$ cat src/rtl/msi_irq_scheduler.sv
// Round-robin MSI scheduler: latches interrupt requests as pending flags and
// issues them one at a time to the PCIe core, with retry backoff and timeout.
`timescale 1ns/1ps
module msi_irq_scheduler #(
    parameter int NUM_VEC     = 8,
    parameter int RETRY_DELAY = 16,
    parameter int TIMEOUT     = 1024
) (
    input  logic               clk,
    input  logic               rst_n,
    input  logic [NUM_VEC-1:0] irq_req,
    output logic [NUM_VEC-1:0] irq_pending,
    input  logic [3:0]         cfg_interrupt_msi_enable,
    input  logic [11:0]        cfg_interrupt_msi_mmenable,
    output logic [31:0]        cfg_interrupt_msi_int,
    input  logic               cfg_interrupt_msi_sent,
    input  logic               cfg_interrupt_msi_fail,
    output logic [15:0]        irq_sent_count,
    output logic               irq_timeout
);

    localparam int CNT_MAX = (TIMEOUT > RETRY_DELAY) ? TIMEOUT : RETRY_DELAY;
    localparam int CW      = $clog2(CNT_MAX + 1);

    typedef enum logic [1:0] {
        IDLE    = 2'd0,
        WAIT    = 2'd1,
        BACKOFF = 2'd2
    } state_t;

    state_t             state_q, state_d;
    logic [1:0]         rst_sync_q;
    logic [NUM_VEC-1:0] pending_q, pending_d;
    logic [NUM_VEC-1:0] clr_mask;
    logic [4:0]         vec_q, vec_d;
    logic [4:0]         last_q, last_d;
    logic [CW-1:0]      cnt_q, cnt_d;
    logic [31:0]        msi_q, msi_d;
    logic [15:0]        count_q, count_d;
    logic               timeout_pulse;
    logic               run;

    logic               hi_found, lo_found, grant_valid;
    logic [4:0]         hi_idx, lo_idx, grant, fold_mask, fold_vec;
    logic               unused_cfg;

    assign unused_cfg = ^{cfg_interrupt_msi_enable[3:1], cfg_interrupt_msi_mmenable[11:3]};
    assign run = rst_sync_q[1];

    // Reset release ripples through two flops before the scheduler may act.
    always_ff @(posedge clk or negedge rst_n) begin
        if (!rst_n) rst_sync_q <= 2'b00;
        else        rst_sync_q <= {rst_sync_q[0], 1'b1};
    end

    // Round robin: lowest pending index above last_q wins, else lowest overall.
    always_comb begin
        hi_found = 1'b0;
        lo_found = 1'b0;
        hi_idx   = '0;
        lo_idx   = '0;
        for (int i = NUM_VEC - 1; i >= 0; i--) begin
            if (pending_q[i]) begin
                if (5'(i) > last_q) begin
                    hi_found = 1'b1;
                    hi_idx   = 5'(i);
                end else begin
                    lo_found = 1'b1;
                    lo_idx   = 5'(i);
                end
            end
        end
        grant_valid = hi_found | lo_found;
        grant       = hi_found ? hi_idx : lo_idx;
        for (int b = 0; b < 5; b++) begin
            fold_mask[b] = (cfg_interrupt_msi_mmenable[2:0] > 3'(b));
        end
        fold_vec = grant & fold_mask;
    end

    // Handshake: cfg_interrupt_msi_int is a single-cycle one-hot request; the
    // core answers with exactly one of sent/fail (fail dominates), any time later.
    always_comb begin
        state_d       = state_q;
        vec_d         = vec_q;
        last_d        = last_q;
        cnt_d         = cnt_q;
        count_d       = count_q;
        msi_d         = '0;
        timeout_pulse = 1'b0;
        clr_mask      = '0;
        if (run) begin
            case (state_q)
                IDLE: begin
                    if (cfg_interrupt_msi_enable[0] && grant_valid) begin
                        state_d = WAIT;
                        vec_d   = grant;
                        cnt_d   = CW'(1);
                        msi_d   = 32'd1 << fold_vec;
                    end
                end
                WAIT: begin
                    if (cfg_interrupt_msi_fail) begin
                        last_d  = vec_q;
                        state_d = BACKOFF;
                        cnt_d   = CW'(RETRY_DELAY);
                    end else if (cfg_interrupt_msi_sent) begin
                        for (int i = 0; i < NUM_VEC; i++) begin
                            clr_mask[i] = (vec_q == 5'(i));
                        end
                        if (count_q != 16'hFFFF) count_d = count_q + 16'd1;
                        last_d  = vec_q;
                        state_d = IDLE;
                        cnt_d   = '0;
                    end else if (cnt_q == CW'(TIMEOUT)) begin
                        timeout_pulse = 1'b1;
                        last_d        = vec_q;
                        state_d       = IDLE;
                        cnt_d         = '0;
                    end else begin
                        cnt_d = cnt_q + CW'(1);
                    end
                end
                BACKOFF: begin
                    if (cnt_q == '0) state_d = IDLE;
                    else             cnt_d   = cnt_q - CW'(1);
                end
                default: state_d = IDLE;
            endcase
        end
        // A new request in the same cycle as the clear keeps the bit set.
        pending_d = run ? ((pending_q & ~clr_mask) | irq_req) : pending_q;
    end

    always_ff @(posedge clk or negedge rst_n) begin
        if (!rst_n) begin
            state_q   <= IDLE;
            pending_q <= '0;
            vec_q     <= '0;
            last_q    <= 5'(NUM_VEC - 1);
            cnt_q     <= '0;
            msi_q     <= '0;
            count_q   <= '0;
        end else begin
            state_q   <= state_d;
            pending_q <= pending_d;
            vec_q     <= vec_d;
            last_q    <= last_d;
            cnt_q     <= cnt_d;
            msi_q     <= msi_d;
            count_q   <= count_d;
        end
    end

    assign irq_pending           = pending_q;
    assign cfg_interrupt_msi_int = msi_q;
    assign irq_sent_count        = count_q;
    assign irq_timeout           = timeout_pulse;

endmodule

$ cat config.mk
export PLATFORM = ihp-sg13g2
export DESIGN_NAME = msi_irq_scheduler
export DESIGN_NICKNAME = d
export VERILOG_FILES = /design/src/rtl/msi_irq_scheduler.sv
export SDC_FILE = /design/constraint.sdc
export NUM_CORES = 1
export LEC_CHECK = 0
export CAP_MARGIN = 5
export CORE_UTILIZATION = 55
export CTS_CLUSTER_DIAMETER = 150
export DETAILED_ROUTE_END_ITERATION = 16
export DONT_BUFFER_PORTS = 1
export PLACE_DENSITY = 0.84
export SLEW_MARGIN = 20
export SYNTH_ARGS = -nofsm -noshare
export SYNTH_HDL_FRONTEND = slang
export SYNTH_SLANG_ARGS = --single-unit
$ cat constraint.sdc
create_clock -name clk -period 1.3 [get_ports clk]
set_input_delay 0.065 -clock clk [delete_from_list [all_inputs] [get_ports clk]]
set_output_delay 0.065 -clock clk [all_outputs]
set_load 0.01 [all_outputs]
# Word-level counts from Yosys, hierarchy flattened
# Index checks and enable logic that the tools add are counted.
# classes
n_addsub	3
n_lt_le_gt_ge	12
n_eq_ne	15
n_shift	1
n_mux	86
n_bitwise	6
n_reduce_logical	11
# op_table
operator	n
5-bit two-way mux	29
32-bit two-way mux	3
11-bit two-way mux	5
1-bit two-way mux	34
11-bit one-hot mux with 3 select lines	1
8-bit two-way mux	4
1-bit by 5-bit left shift with 32-bit output (first input constant)	1
5-bit by 3-bit equality test with 1-bit output (second input constant)	4
3-bit by 5-bit greater-than comparator with 1-bit output (first input constant)	4
16-bit by 1-bit adder with 16-bit output (second input constant)	1
16-bit inequality test (second input constant)	1
3-bit two-way mux	4
11-bit by 1-bit adder with 11-bit output (second input constant)	1
11-bit equality test (second input constant)	1
11-bit logical NOT	1
11-bit by 1-bit subtractor with 11-bit output (second input constant)	1
5-bit by 2-bit equality test with 1-bit output (second input constant)	2
2-bit by 5-bit greater-than comparator with 1-bit output (first input constant)	2
2-bit two-way mux	5
8-bit bitwise AND	1
8-bit NOT	1
8-bit bitwise OR	1
4-bit AND reduction	2
3-bit by 1-bit greater-than comparator with 1-bit output (second input constant)	2
18 further kinds	23
# totals
reg_bits	81
input_bits	28
out_inout_bits	57

# Depth between registers and ports, before layout
# Gate-level depths: netlist of the first run.
# depth
ltp_word	22
ltp_mapped	10
mapped_depth_nobuf	7

# Worst setup path after synthesis of the first run
# OpenSTA, ideal clock, no wires.
# synth_timing
path_kind	register to register
start	register pending_q[5] (netlist: irq_pending[5])
end	register cnt_q[9]
t_arrival_ns	1.202
required_time_ns	1.173
path_slack_ns	-0.029
path_stages_with_launch	11
path_buffers	3
path_cell_list	dfrbpq_1 > buf_8 > o21ai_1 > o21ai_1 > or2_1 > or4_1 > o21ai_1 > buf_4 > buf_16 > o21ai_1 > o21ai_1
# synth_via
elab_chain_cells	14
# synth_lines
item	line_no	text
start, declared	33	logic [NUM_VEC-1:0] pending_q, pending_d;
start signal, assigned	146	pending_q <= pending_d;
1-bit two-way mux	63	if (pending_q[i]) begin
1-bit two-way mux	64	if (5'(i) > last_q) begin
1-bit two-way mux	63	
1-bit two-way mux	64	
1-bit two-way mux	63	
1-bit two-way mux	64	
1-bit two-way mux	63	
1-bit two-way mux	64	
1-bit two-way mux (2 in a row)	63	
1-bit bitwise OR *	73	grant_valid = hi_found | lo_found;
1-bit logical AND *	95	if (cfg_interrupt_msi_enable[0] && grant_valid) begin
2-bit inequality test (no source line) *	n/a	
4-bit AND reduction (no source line) *	n/a	
end signal, assigned	149	cnt_q <= cnt_d;
end, declared	37	logic [CW-1:0] cnt_q, cnt_d;
# Mark *: on every way between the ends. The rest lies on a longest branch, timed or not.
# A chain may end at the register's enable or synchronous reset.

# Worst setup path in the final report of the first run
# layout_timing
start	register pending_q[5] (netlist: irq_pending[5])
end	register cnt_q[1]
# The elaborated chain is that of the path after synthesis.

==> results of run 1 <==
==> where the power goes <==
group,internal (uW),switching (uW)
sequential,2620,214
clock,297,362
combinational,1010,1170
total,3930,1740
==> layout make-up <==
class | count | area [sq um]
fill | 507 | 3490
multi-input combinational | 272 | 2870
sequential | 53 | 2610
timing repair buffer | 117 | 1090
tie | 25 | 181
clock buffer | 13 | 160
inverter | 20 | 109
clock inverter | 3 | 16.3
==> through the flow <==
step | instance area (sq um) | instances
floorplan | 6100 | 411
global placement | 6260 | 449
detailed placement | 6260 | 449
CTS | 6790 | 490
global route | 7050 | 503
finish | 7050 | 503
==> cells by family after synthesis <==
kind of cell,Yosys count
AO/OA/AOI/OAI,94
XOR/XNOR,14
buffers and inverters,61
flip-flops,53
multiplexers,7
other,2
AND/OR/NAND/NOR,157
==> cell usage after synthesis, types with 3 or more instances <==
library cell and count:
dfrbpq_1 53, o21ai_1 50, buf_1 29, nor2_1 24
nand2_1 22, a21oi_1 20, inv_1 20, nand3_1 18
a22oi_1 16, nand2b_1 16, or2_1 13, nor3_1 10
and2_1 9, nor2b_1 9, xnor2_1 9, a21o_1 6
or3_1 5, xor2_1 5, buf_2 4, buf_8 4
mux2_1 4, nand3b_1 4, or2_2 4, and3_1 3
buf_4 3, mux4_1 3, nand2_2 3, nand4_1 3
==> layer usage <==
layer	GRT usage, %	share of wire, %	up-vias
Metal3	11.5	39	168
Metal2	24.8	54	1458
Metal1	-	-	1562
Metal4	0.169	6.5	2
Metal5	0	0.072	-
==> critical path: stages (launching register included) <==
cell	delay [ns]
dfrbpq_2	0.21
o21ai_1	0.10
o21ai_1	0.10
or2_1	0.14
or4_1	0.22
o21ai_1	0.17
buf_4	0.18
buf_2	0.09
nand2b_1	0.07
o21ai_1	0.05
==> state kept, by name, indices dropped and copies added (netlist names) <==
signal                 count
irq_sent_count            16
cnt_q                     11
cfg_interrupt_msi_int      8
irq_pending                8
last_q                     3
vec_q                      3
rst_sync_q                 2
state_q                    2
==> what timing repair did <==
item                       CTS  global route
setup endpoints to repair   22            34
pin swaps                   19            25
hold buffers                 9             4
setup buffers               19            11
hold endpoints to repair    63            33
gates resized for setup     22            18
==> path summary, 6_finish.rpt <==
kind / cells after the start / slack [ns] / to
max: 9 / -0.16 / cnt_q[1]
min: 3 / 0.06 / cnt_q[4]
max reg2reg: 9 / -0.16 / cnt_q[1]
min reg2reg: 0 / 0.20 / rst_sync_q[1]
max in group asynchronous: 3 / 0.35 / cnt_q[5]
min in group asynchronous: 2 / 0.47 / cnt_q[8]
==> run metrics, run 1 <==
worst hold start=cfg_interrupt_msi_sent; crit path time final=1.46 ns; Total Nets Final=526; Root Driver=buf_4; remaining global-route overflow=0; worst setup margin=-0.160 ns; CP Data Arrival Time=around 1.6 ns; Metal4 WL=817 um; worst setup path start=irq_pending[5]; dpl ws=-0.142 ns; initial core utilization=56.3%; # setup viols final=26; n_diodes=0; final core occ=66.9%; WL final=12600 um; share of cells above drive strength 1=13.5%; crit path kind=reg -> reg; Die ar.=about 19000 sq um; CTS tree=done; DP HPWL=between 9000 and 10000 um; commonest non-fill, non-tap cells in the layout=93 x buf_1, 50 x o21ai_1, 44 x dfrbpq_1; initial antenna violation count=0; Max Cap Viol=0; CTS clk-pin slew, worst paths=about 0.050 ns; placer congestion estimate=approximately 0.5; Area contributors post-synth=dfrbpq_1 44%, o21ai_1 7.6%, buf_1 3.5%; DR DRC count=0; required time of the critical path=1.42 ns; Setup Skew=~0.009 ns; most common cell after layout, fill and taps aside=buf_1; largest family of logic cells by synthesized area=simple AND/OR/NAND/NOR gates; max-fanout violation count=2; yosys warns=1; die height=~140 um; Netlist Area Pre-Place=5930 sq um; Row Count=27; reg2reg start=irq_pending[5]; GRT Overall Usage=~8.7%; vias in the first global route=roughly 2900; sequential share of the synthesized area=between 40% and 50%; initial DRC count=roughly 300; H-tree levels=3; num tapcells=0; later-pin clock latency in the skew report=0.24 ns; drt first pass iters=4; Vias/cell=approximately 6.3; xor-xnor portion of the synthesized cell area=~3.4%; fmax=a little under 700 MHz; largest net degree at the start of global routing=between 50 and 60; Netlist cell types=41; CP max FO=6; Antenna Nets Post-Route=0; fin. max-slew vios=0; CTS Buf Count=9; startpoint types=flop; Area growth syn-to-layout=18.8%; area share of the largest cell type after synthesis=between 40% and 50%; WL Metal3=about 4900 um; Fin. Hold Viols=0; wl on Metal2=slightly below 7000 um; worst min path class=in -> reg; Crit. End Element=flop; per-cell routed wire length=approximately 25 um; outcome=finished, violations left; Slew @ Worst Pin=0.564 ns; simple-gate portion of the synthesized area=24.9%; synthesis-stage register bit count=53; die width=139 um; first-pass GRT wire length=~19000 um; clock buffer depth=2; Worst VDD drop=roughly 0.011 V; predominant post-synthesis flop cell=dfrbpq_1; Pleak=about 0.26 uW; max_slew headroom=77.5%; post-synthesis compound-gate area fraction=between 15 and 20%; port bufs=0; violated checks=max-fanout violations, negative setup slack; syn_area_per_cell=15.3 sq um; Clock Sinks=53; power after layout=5680 uW; final worst-path cycle share=112%; P per Cell Area=806 nW/um^2; final hold slack=0.0582 ns; # IOs=85; Fin Setup TNS=-2.41 ns; post-synthesis mux area share=under 10%; Mapped Cells=slightly below 400; largest area contributor in the netlist=dfrbpq_1; placeable core area=roughly 11000 sq um; RSZ-0062 raised after global routing=yes; DR vias=3190
Note: power is estimated with default switching activity, not from simulation.
==> run 2, diff against run 1 <==
==> constraint.sdc (replaced) <==
create_clock -name clk -period 1.3 [get_ports clk]
set_input_delay 0.065 -clock clk [delete_from_list [all_inputs] [get_ports clk]]
set_output_delay 0.065 -clock clk [all_outputs]
set_load 0.005 [all_outputs]
==> run metrics, run 2 (synthesis results as in run 1) <==
# setup viols final=20 (was 26); DR vias=2999 (was 3190); DR DRC count=0 (unchanged); Setup Skew=0.00830 ns (was 0.00897 ns); die height=139 um (unchanged); final worst-path cycle share=107% (was 112%); H-tree levels=3 (unchanged); first-pass GRT wire length=18600 um (was 19100 um); num tapcells=0 (unchanged); Area growth syn-to-layout=18.3% (was 18.8%); CTS tree=done (unchanged); remaining global-route overflow=0 (unchanged); CTS Buf Count=9 (unchanged); RSZ-0062 raised after global routing=yes (unchanged); Metal3 GRT Util=11.8% (was 11.5%); max_slew headroom=90.8% (was 77.5%); vias in the first global route=2924 (was 2901); placeable core area=10500 sq um (unchanged); Slew @ Worst Pin=0.231 ns (was 0.564 ns); P per Cell Area=810 nW/um^2 (was 806 nW/um^2); Total Nets Final=525 (was 526); placer congestion estimate=0.498 (was 0.507); Max Cap Viol=0 (unchanged); startpoint types=flop (unchanged); required time of the critical path=1.43 ns (was 1.42 ns); Vias/cell=6.02 (was 6.34); Row Count=27 (unchanged); final core occ=66.6% (was 66.9%); worst setup path start=irq_pending[3] (was irq_pending[5]); WL final=11800 um (was 12600 um); later-pin clock latency in the skew report=0.24 ns (about the same); crit path time final=1.39 ns (was 1.46 ns); Worst VDD drop=0.00626 V (was 0.0108 V); violated checks=max-fanout violations, negative setup slack (unchanged); GRT Overall Usage=8.38% (was 8.67%); max reg flops=16 (unchanged); power after layout=5690 uW (was 5680 uW); GRT Metal4 Usage=0.363% (was 0.169%); Fin. Hold Viols=0 (unchanged); Metal2 Usage GRT=22.8% (was 24.8%); clock buffer depth=2 (unchanged); initial DRC count=244 (was 301); fin. max-slew vios=0 (unchanged); FF+latch area=2610 sq um (about the same); initial core utilization=56.3% (unchanged); port bufs=0 (unchanged); drt first pass iters=4 (unchanged); max-fanout violation count=1 (was 2); largest net degree at the start of global routing=54 (unchanged); Crit. End Element=flop (unchanged); n_diodes=0 (unchanged); share of cells above drive strength 1=13.5% (about the same); FILL cells=513 (was 507); die width=139 um (unchanged); gr busiest metal=Metal2 (unchanged); CP max FO=8 (was 6); DP HPWL=8590 um (was 9230 um); worst hold start=cfg_interrupt_msi_sent (unchanged); Antenna Nets Post-Route=0 (unchanged); DP Area=6280 sq um (was 6260 sq um); Root Driver=buf_4 (unchanged); # IOs=85 (unchanged); Clock Sinks=53 (unchanged); outcome=finished, violations left (unchanged); initial antenna violation count=0 (unchanged); CP Data Arrival Time=1.51 ns (was 1.58 ns); crit path kind=reg -> reg (unchanged); most common cell after layout, fill and taps aside=buf_1 (unchanged); Pleak=0.261 uW (was 0.262 uW); post-route cell area=7020 sq um (was 7050 sq um); commonest non-fill, non-tap cells in the layout=89 x buf_1, 50 x o21ai_1, 43 x dfrbpq_1 (was 93 x buf_1, 50 x o21ai_1, 44 x dfrbpq_1); reg2reg start=irq_pending[3] (was irq_pending[5]); Die ar.=19300 sq um (unchanged); worst setup margin=-0.0867 ns (was -0.160 ns); area of the multi-input gates=2850 sq um (was 2870 sq um); worst min path class=in -> reg (unchanged); fmax=721 MHz (was 685 MHz); CTS clk-pin slew, worst paths=0.05 ns (about the same); per-cell routed wire length=23.7 um (was 25.0 um)
[run 2: cell types whose count changed in the layout (fill, tap and decap cells not counted), moves of 2 or more]
cell           change
buf_1              -4
buf_8              +4
dlygate4sd3_1      -3
nor2_1             +2
nor2_2             -2
nor3_1             +2
nor3_2             -2
[run 2: critical path: stages, from the launching register on]
cell	delay [ns]
dfrbpq_1	0.25
nor2b_1	0.14
o21ai_1	0.08
a22oi_1	0.11
or4_1	0.12
buf_2	0.08
and4_1	0.18
buf_8	0.10
buf_1	0.07
mux2_1	0.15
[run 2: final cells by class]
| cell class | instances | area share [%] |
|---|---|---|
| clock buffers | 9 | 1.86 |
| tie cells | 25 | 2.59 |
| multi-input cells | 272 | 40.6 |
| repair buffers | 116 | 15.9 |
| flip-flops and latches | 53 | 37.3 |
| inverters | 20 | 1.58 |
| clock inverters | 3 | 0.233 |
[run 2: report_power, final]
group | internal [uW] | switching (uW)
logic | 1110 | 1140
clock network | 262 | 347
registers | 2630 | 197
[run 2: path summary, 6_finish.rpt]
check | endpoint | slack [ns] | depth (start not counted)
worst max-delay path | vec_q[2] | -0.09 | 9
worst min-delay path | cnt_q[4] | 0.05 | 3
worst max register to register | vec_q[2] | -0.09 | 9
worst min register to register | rst_sync_q[1] | 0.20 | 0
max in group asynchronous | irq_sent_count[4] | 1.20 | 1
min in group asynchronous | cnt_q[5] | 0.06 | 1
[run 2: what timing repair did]
item	CTS	global route
pin swaps	23	14
hold buffers	9	1
endpoints found under the setup margin	24	33
gates resized for setup	24	11
setup buffers	19	14
hold endpoints to repair	63	53
[run 2: metrics by stage]
stage / setup WS [ns] / std cells / hold WS (ns) / TNS, ns
floorplan: 0.0127 / 411 / 0.162 / 0
global placement: -0.0283 / 446 / 0.184 / -0.143
CTS: -0.0367 / 483 / -0.0748 / -0.297
global route: -0.200 / 498 / 0.0151 / -3.65
finish: -0.0867 / 498 / 0.0546 / -0.958
detailed placement: -0.0908 / 446 / 0.188 / -0.874
[run 2: per-layer routing]
layer	wire length, um	up-vias
Metal5	12	-
Metal4	709	2
Metal3	4780	119
Metal2	6310	1333
Metal1	-	1545
